<file path="config.mk">
export PLATFORM = ihp-sg13g2
export DESIGN_NAME = nbit_down_timer_flat
export DESIGN_NICKNAME = d
export VERILOG_FILES = /design/src/rtl/nbit_down_timer_if.sv /design/src/rtl/nbit_down_timer.sv /design/src/flat_wrapper.sv
export SDC_FILE = /design/constraint.sdc
export NUM_CORES = 1
export LEC_CHECK = 0
export BUFFER_PORTS_ARGS = -buffer_cell sg13g2_buf_2
export CAP_MARGIN = 20
export CELL_PAD_IN_SITES_DETAIL_PLACEMENT = 1
export CELL_PAD_IN_SITES_GLOBAL_PLACEMENT = 1
export CORE_AREA = 18 18 89 92
export CTS_CLUSTER_SIZE = 6
export DETAILED_ROUTE_END_ITERATION = 6
export DIE_AREA = 0 0 107 110
export MAX_ROUTING_LAYER = Metal4
export PLACE_DENSITY = 0.93
export SYNTH_ARGS = -nofsm -noshare
export SYNTH_HDL_FRONTEND = slang
export SYNTH_SLANG_ARGS = --single-unit
</file>
<file path="constraint.sdc">
create_clock -name clk -period 3.27 [get_ports clk]
set_input_delay 0.1635 -clock clk [delete_from_list [all_inputs] [get_ports clk]]
set_output_delay 0.1635 -clock clk [all_outputs]
set_load 0.02 [all_outputs]
</file>
<file path="src/rtl/nbit_down_timer_if.sv">
// Load handshake, run control and status bundle for nbit_down_timer.
// The master drives load and control; the slave (the timer) drives status.
interface nbit_down_timer_if #(
   parameter int CNT_WIDTH = 8,
   parameter int RLD_WIDTH = 4
);
   logic                 load_valid;
   logic [CNT_WIDTH-1:0] load_value;
   logic                 load_ready;
   logic                 start;
   logic                 pause;
   logic                 abort;
   logic                 auto_reload;
   logic [CNT_WIDTH-1:0] counter;
   logic                 busy;
   logic                 done;
   logic [RLD_WIDTH-1:0] reload_cnt;

   modport master (
      output load_valid,
      output load_value,
      output start,
      output pause,
      output abort,
      output auto_reload,
      input  load_ready,
      input  counter,
      input  busy,
      input  done,
      input  reload_cnt
   );

   modport slave (
      input  load_valid,
      input  load_value,
      input  start,
      input  pause,
      input  abort,
      input  auto_reload,
      output load_ready,
      output counter,
      output busy,
      output done,
      output reload_cnt
   );
endinterface

</file>
<file path="src/rtl/nbit_down_timer.sv">
// Loadable down-counting timer with one-cycle expiry pulse and optional auto-reload.
// Edge priority is abort > load > start > count; all outputs come from registers or state.
module nbit_down_timer #(
   parameter int CNT_WIDTH = 8,
   parameter int RLD_WIDTH = 4
) (
   input  logic             clk,
   input  logic             reset,
   nbit_down_timer_if.slave tmr
);

   typedef enum logic [1:0] {
      ST_IDLE  = 2'd0,
      ST_ARMED = 2'd1,
      ST_RUN   = 2'd2
   } state_t;

   localparam logic [CNT_WIDTH-1:0] CNT_ZERO = {CNT_WIDTH{1'b0}};
   localparam logic [CNT_WIDTH-1:0] CNT_ONE  = {{(CNT_WIDTH-1){1'b0}}, 1'b1};
   localparam logic [RLD_WIDTH-1:0] RLD_ZERO = {RLD_WIDTH{1'b0}};
   localparam logic [RLD_WIDTH-1:0] RLD_ONE  = {{(RLD_WIDTH-1){1'b0}}, 1'b1};
   localparam logic [RLD_WIDTH-1:0] RLD_MAX  = {RLD_WIDTH{1'b1}};

   state_t               state_r;
   state_t               state_s;
   logic [CNT_WIDTH-1:0] counter_r;
   logic [CNT_WIDTH-1:0] counter_s;
   logic [CNT_WIDTH-1:0] reload_reg_r;
   logic [CNT_WIDTH-1:0] reload_reg_s;
   logic [RLD_WIDTH-1:0] reload_cnt_r;
   logic [RLD_WIDTH-1:0] reload_cnt_s;
   logic                 done_r;
   logic                 done_s;
   logic                 load_acc_s;

   // Reload-event count sticks at all-ones instead of wrapping.
   function automatic logic [RLD_WIDTH-1:0] sat_inc(input logic [RLD_WIDTH-1:0] value);
      if (value == RLD_MAX) begin
         sat_inc = value;
      end else begin
         sat_inc = value + RLD_ONE;
      end
   endfunction

   // State and datapath registers.
   always_ff @(posedge clk or posedge reset) begin
      if (reset) begin
         state_r      <= ST_IDLE;
         counter_r    <= CNT_ZERO;
         reload_reg_r <= CNT_ZERO;
         reload_cnt_r <= RLD_ZERO;
         done_r       <= 1'b0;
      end else begin
         state_r      <= state_s;
         counter_r    <= counter_s;
         reload_reg_r <= reload_reg_s;
         reload_cnt_r <= reload_cnt_s;
         done_r       <= done_s;
      end
   end

   // Next-state and datapath decode.
   always_comb begin
      state_s      = state_r;
      counter_s    = counter_r;
      reload_reg_s = reload_reg_r;
      reload_cnt_s = reload_cnt_r;
      done_s       = 1'b0;
      load_acc_s   = tmr.load_valid & (state_r != ST_RUN);

      if (tmr.abort) begin
         // reload_reg deliberately survives an abort
         state_s      = ST_IDLE;
         counter_s    = CNT_ZERO;
         reload_cnt_s = RLD_ZERO;
      end else if (load_acc_s) begin
         state_s      = ST_ARMED;
         counter_s    = tmr.load_value;
         reload_reg_s = tmr.load_value;
         reload_cnt_s = RLD_ZERO;
      end else begin
         case (state_r)
            ST_IDLE: begin
               state_s = ST_IDLE;
            end
            ST_ARMED: begin
               if (tmr.start) begin
                  state_s = ST_RUN;
               end else begin
                  state_s = ST_ARMED;
               end
            end
            ST_RUN: begin
               if (tmr.pause) begin
                  state_s = ST_RUN;
               end else if (counter_r != CNT_ZERO) begin
                  counter_s = counter_r - CNT_ONE;
               end else begin
                  // zero point: expiry pulse, then reload or stop
                  done_s = 1'b1;
                  if (tmr.auto_reload) begin
                     counter_s    = reload_reg_r;
                     reload_cnt_s = sat_inc(reload_cnt_r);
                     state_s      = ST_RUN;
                  end else begin
                     counter_s = CNT_ZERO;
                     state_s   = ST_IDLE;
                  end
               end
            end
            default: begin
               state_s   = ST_IDLE;
               counter_s = CNT_ZERO;
            end
         endcase
      end
   end

   assign tmr.counter    = counter_r;
   assign tmr.reload_cnt = reload_cnt_r;
   assign tmr.done       = done_r;
   assign tmr.busy       = (state_r == ST_RUN);
   assign tmr.load_ready = (state_r != ST_RUN);

endmodule

</file>
<file path="src/flat_wrapper.sv">
// flat-port wrapper written by rule: the top's interface ports become plain ports
module nbit_down_timer_flat 
#(
   parameter int CNT_WIDTH = 8,
   parameter int RLD_WIDTH = 4
)
  (clk, reset, tmr_load_valid, tmr_load_value, tmr_start, tmr_pause, tmr_abort, tmr_auto_reload, tmr_load_ready, tmr_counter, tmr_busy, tmr_done, tmr_reload_cnt);
  nbit_down_timer_if #(.CNT_WIDTH(CNT_WIDTH), .RLD_WIDTH(RLD_WIDTH)) tmr_i ();
  input  logic clk;
  input  logic reset;
  input wire logic [$bits(tmr_i.load_valid)-1:0] tmr_load_valid;
  input wire logic [$bits(tmr_i.load_value)-1:0] tmr_load_value;
  input wire logic [$bits(tmr_i.start)-1:0] tmr_start;
  input wire logic [$bits(tmr_i.pause)-1:0] tmr_pause;
  input wire logic [$bits(tmr_i.abort)-1:0] tmr_abort;
  input wire logic [$bits(tmr_i.auto_reload)-1:0] tmr_auto_reload;
  output wire logic [$bits(tmr_i.load_ready)-1:0] tmr_load_ready;
  output wire logic [$bits(tmr_i.counter)-1:0] tmr_counter;
  output wire logic [$bits(tmr_i.busy)-1:0] tmr_busy;
  output wire logic [$bits(tmr_i.done)-1:0] tmr_done;
  output wire logic [$bits(tmr_i.reload_cnt)-1:0] tmr_reload_cnt;
  assign tmr_i.load_valid = tmr_load_valid;
  assign tmr_i.load_value = tmr_load_value;
  assign tmr_i.start = tmr_start;
  assign tmr_i.pause = tmr_pause;
  assign tmr_i.abort = tmr_abort;
  assign tmr_i.auto_reload = tmr_auto_reload;
  assign tmr_load_ready = tmr_i.load_ready;
  assign tmr_counter = tmr_i.counter;
  assign tmr_busy = tmr_i.busy;
  assign tmr_done = tmr_i.done;
  assign tmr_reload_cnt = tmr_i.reload_cnt;
  nbit_down_timer #(.CNT_WIDTH(CNT_WIDTH), .RLD_WIDTH(RLD_WIDTH)) u_core (.clk(clk), .reset(reset), .tmr(tmr_i));
endmodule
</file>
# --- After elaboration in Yosys (flattened, before gate mapping) ---
# Cells that the tools add are included.
word_totals:
  reg_bits: 23
  out_inout_bits: 15
  word_cells: 52
classes:
  mux: 25
  n_reduce_logical: 8
  n_bitwise: 2
  n_addsub: 2
  eq_ne: 10
ops:
  columns: ["op", "count"]
  rows:
  - ["$mux W8", 5]
  - ["$mux W4", 7]
  - ["$pmux W8 S2", 1]
  - ["$mux W2", 6]
  - ["$reduce_bool A8 Y1", 1]
  - ["$sub A8 B1 Y8 const B", 1]
  - ["$ne A3 B1 Y1 const B", 2]
  - ["$ne A3 B2 Y1 const B", 2]
  - ["$reduce_bool A3 Y1", 2]
  - ["$mux W1", 5]
  - ["$ne A5 B4 Y1 const B", 1]
  - ["$reduce_and A5 Y1", 1]
  - ["$add A4 B1 Y4 const B", 1]
  - ["$eq A4 B4 Y1 const B", 1]
  - ["$ne A4 B3 Y1 const B", 1]
  - ["$pmux W2 S2", 1]
  - ["$reduce_and A2 Y1", 2]
  - ["$eq A2 B1 Y1 const B", 1]
  - ["$eq A2 B2 Y1 const B", 1]
  - ["$logic_not A2 Y1", 1]
  - ["$ne A2 B2 Y1 const B", 1]
  - ["$reduce_or A2 Y1", 1]
  - ["$and A1 B1 Y1", 1]
  - ["$not A1 Y1", 1]

# --- Depth between registers and ports, before layout ---
logic_depth:
  word_depth: 8
  mapped_depth: 6
  ltp_nobuf: 6

# --- Worst setup path before layout ---
# Ideal clock, no wire load.
synth_timing:
  path_kind: "register to register"
  startpoint: "register u_core.counter_r[4], in the netlist u_core.tmr.counter[4]"
  endpoint: "register u_core.reload_cnt_r[2], in the netlist u_core.tmr.reload_cnt[2]"
  t_required_ns: 3.152
  arrival_ns: 0.998
  slack_ns: 2.155
  path_stages_with_launch: 6
  n_path_buf: 0
  period_less_slack_ns: 1.115
  setup_time_ns: 0.118
  cell_sequence: "dfrbpq_1 > nor4_2 > nand2_2 > nor2_2 > nand3_1 > mux2_1"
synth_via:
  elab_chain_cells: 3
synth_lines:
  columns: ["element", "line", "rtl"]
  rows:
  - ["start: declaration", "nbit_down_timer.sv:26", "logic [CNT_WIDTH-1:0] counter_r;"]
  - ["start signal: assignment", "nbit_down_timer.sv:55", "counter_r <= counter_s;"]
  - ["$reduce_bool A8 Y1", "nbit_down_timer.sv:96", "end else if (counter_r != CNT_ZERO) begin"]
  - ["$ne A3 B2 Y1 (no source line)", null, null]
  - ["$reduce_and A5 Y1 (no source line)", null, null]
  - ["end signal: assignment", "nbit_down_timer.sv:57", "reload_cnt_r <= reload_cnt_s;"]
  - ["end: declaration", "nbit_down_timer.sv:30", "logic [RLD_WIDTH-1:0] reload_cnt_r;"]
# No other way between the ends.
# A chain may end at the register's enable or synchronous reset.

# --- Worst setup path in the final report ---
layout_timing:
  startpoint: "register u_core.state_r[0]"
  endpoint: "register u_core.counter_r[6], in the netlist u_core.tmr.counter[6]"
layout_via:
  elab_chain_cells: 5
layout_lines:
  columns: ["element", "line", "rtl"]
  rows:
  - ["start: declaration", "nbit_down_timer.sv:24", "state_t state_r;"]
  - ["start signal: assignment", "nbit_down_timer.sv:54", "state_r <= state_s;"]
  - ["$eq A2 B1 Y1 / $logic_not A2 Y1 (equally long branches)", "nbit_down_timer.sv:82", "case (state_r)"]
  - ["$reduce_or A2 Y1 (no source line)", null, null]
  - ["$pmux W8 S2", "nbit_down_timer.sv:82", null]
  - ["$mux W8", "nbit_down_timer.sv:76", "end else if (load_acc_s) begin"]
  - ["$mux W8", "nbit_down_timer.sv:71", "if (tmr.abort) begin"]
# Several ways; a longest one is shown, not always the timed one.

==> flow_summary.ini <==
[outcome]
status = complete, no violations

[placed_design]
io_buffers = 29
dp_hpwl_um = 3870
dpl_cell_area_sq_um = 2510
gp_congestion = 0.636

[clocking]
cts_setup_buffers = 0
cts_buffers = 5
cts.clk_slew.worst_paths_ns = 0.05
cts_root_buf = buf_4
ctsHoldBuffers = 0
clock-sinks = 23
cts.path.max_buffers = 2
h-tree-depth = 2
tritoncts = built
ctsResizeCount = 0
clk_latency_ns = 0.19

[worst_setup_path]
crit_path_max_incr_delay_ns = 0.29
path_cells = nand2b_2 -> nand2_1 -> nor2_1 -> buf_1 -> a22oi_1 -> o21ai_1
arrival_ns = 1.43
critPathSlowestCell = nor2_1
setup.worst_path.end_class = flip-flop
ff2ff_setup_slack_ns = 1.91
start_kind = flip-flop
worstReg2RegEnd = u_core.tmr.counter[6]
required_ns = 3.34
path_class = reg -> reg
r2r-start = u_core.state_r[0]
crit_fanout = 8
r2r_cells = 6

[sta]
period_needed_ns = 1.36
setup-tns-final_ns = 0
drv_fanout = 0
max_freq_ghz = 0.737
rsz0062_at_grt = false
drv_slew = 0
hold_violations = 0
tightest_slew_ns = 0.325
setup_viol = 0
hold_ws_ns = 0.133
post-route-period-util = 0.415
slew_headroom = 0.870
skew_ns = 0.00440

[finish]
stdcell_area_sq_um = 2590
final_common_cell = buf_2
area_delta_synth_final_pct = 16.6
layout_common_cells = buf_2 (29), dfrbpq_1 (23), nand2_1 (15)
drive_above_1_share = 0.233
diodes = 0
final_nets = 188

[die]
taps = 0
core-area_sq_um = 5070
io_pins = 30
start_util = 0.439
die_area_sq_um = 11800
row_count = 19
die_w_um = 107
die_h_um = 110

[grt]
track_usage = 0.0834
grt_overflow = 0
grt_max_degree = 9
grt_pass1_wl_um = 7820
grt_pass1_vias = 1205
antenna_found_initial = 0

[logic_synthesis]
synth_area_sq_um = 2220
yosys_warnings = 1
syn_area_per_cell_sq_um = 16.8
ys_types = 29
synthCells = 132
netlist.area_leader.share = 0.507
synth.yosys.seq_area_share = 0.507
synth_top_cell_by_area = dfrbpq_1
synth.area.top_cells = dfrbpq_1 (51%), mux2_1 (6.5%), a21oi_1 (5.7%)
synth_nets = 147
synth_seq_cells = 23

[hold_path]
hold_start = tmr_abort
min_path_cells = 2
min_to = u_core.state_r[0]
hold_class = in -> reg

[route]
drc_errors = 0
finalWirelength_um = 4770
dr_wl_metal4_um = 124
routedWlPerCell_um = 27.7
wl_metal3_um = 2080
viasPerCell = 6.49
wl_metal2_um = 2560
vias = 1117
postRouteAntennaNets = 0
drt-pass1-iter-count = 4
highest_layer = Metal4
dr.first_iter.drc_count = 91

[power]
irDropWorstVdd_mv = 1.13
p_per_area_nw_per_um2 = 235
p_leak_nw = 147

[job]
cap_violations = 0
-- synth_stat cells --
| library cell | n |
|---|---|
| dfrbpq_1 | 23 |
| nand2_1 | 15 |
| a21oi_1 | 14 |
| o21ai_1 | 14 |
| mux2_1 | 8 |
| nor2_1 | 8 |
| a22oi_1 | 6 |
| nand3_1 | 6 |
| inv_1 | 5 |
| nand2b_1 | 4 |
| nand4_1 | 4 |
| and2_1 | 3 |
| nor2b_1 | 3 |
| nand3b_1 | 2 |
| nor4_1 | 2 |
| nor4_2 | 2 |
| a221oi_1 | 1 |
| and3_1 | 1 |
| buf_2 | 1 |
| buf_4 | 1 |
| inv_4 | 1 |
| nand2_2 | 1 |
| nand2b_2 | 1 |
| nor2_2 | 1 |
| nor3_1 | 1 |
| or2_1 | 1 |
| or3_1 | 1 |
| or4_1 | 1 |
| xnor2_1 | 1 |
-- state kept, by name, summed over array words and instances (netlist names) --
name and cells:
u_core.tmr.done 1, u_core.state_r 2, u_core.tmr.reload_cnt 4, u_core.reload_reg_r 8, u_core.tmr.counter 8
-- cells by family after synthesis --
group,count (synthesis),share of synthesized area
muxes,8,0.0653
and+or+nand+nor,57,0.243
buffers and inverters,8,0.0278
xor gates and xnor gates,1,0.00653
AOI/OAI and AO/OA,35,0.150
DFF,23,0.507
-- layout make-up --
type | instances | area, sq um
fillers | 367 | 2480
clock buffers | 5 | 72.6
multi-input cells | 101 | 1030
inverters | 6 | 38.1
repair buffers | 36 | 314
flip-flops and latches | 23 | 1130
clock inverters | 1 | 5.44
-- per-stage QoR --
step                utilization  worst slack (ns)  total power [mW]  instances
finish                    0.511              1.91             0.609        172
global route              0.511              1.75             0.633        172
CTS                       0.511              1.90             0.613        172
detailed placement        0.496              1.91             0.496        166
global placement          0.496              2.02             0.492        166
floorplan                     -              2.15             0.468        132
-- per-layer routing --
layer	GRT usage	up-vias
Metal3	0.0893	23
Metal5	-	-
Metal2	0.159	513
Metal1	-	581
Metal4	0	0
-- critical path: cells and delay by family (launching register included) --
family	cells	cell delay, ns
and+or+nand+nor	3	0.54
AOI/OAI and AO/OA	2	0.21
buffers and inverters	1	0.27
DFF	1	0.21
-- report_power, final --
part | internal [mW] | switching, mW | total (mW)
Clock | 0.0573 | 0.0601 | 0.117
Sequential | 0.405 | 0.0112 | 0.416
Combinational | 0.0331 | 0.0423 | 0.0754
Total | 0.495 | 0.114 | 0.609
-- worst max-delay path by stage --
stage	start	endpoint	cells after the start
after floorplan	u_core.tmr.counter[4]	u_core.tmr.reload_cnt[2]	5
after global placement	u_core.state_r[0]	u_core.tmr.counter[6]	6
after detailed placement	u_core.state_r[0]	u_core.tmr.counter[6]	6
after CTS	u_core.state_r[0]	u_core.tmr.counter[6]	6
after global routing	u_core.state_r[0]	u_core.tmr.counter[6]	6
final	u_core.state_r[0]	u_core.tmr.counter[6]	6
Note: power is estimated with default switching activity, not from simulation.
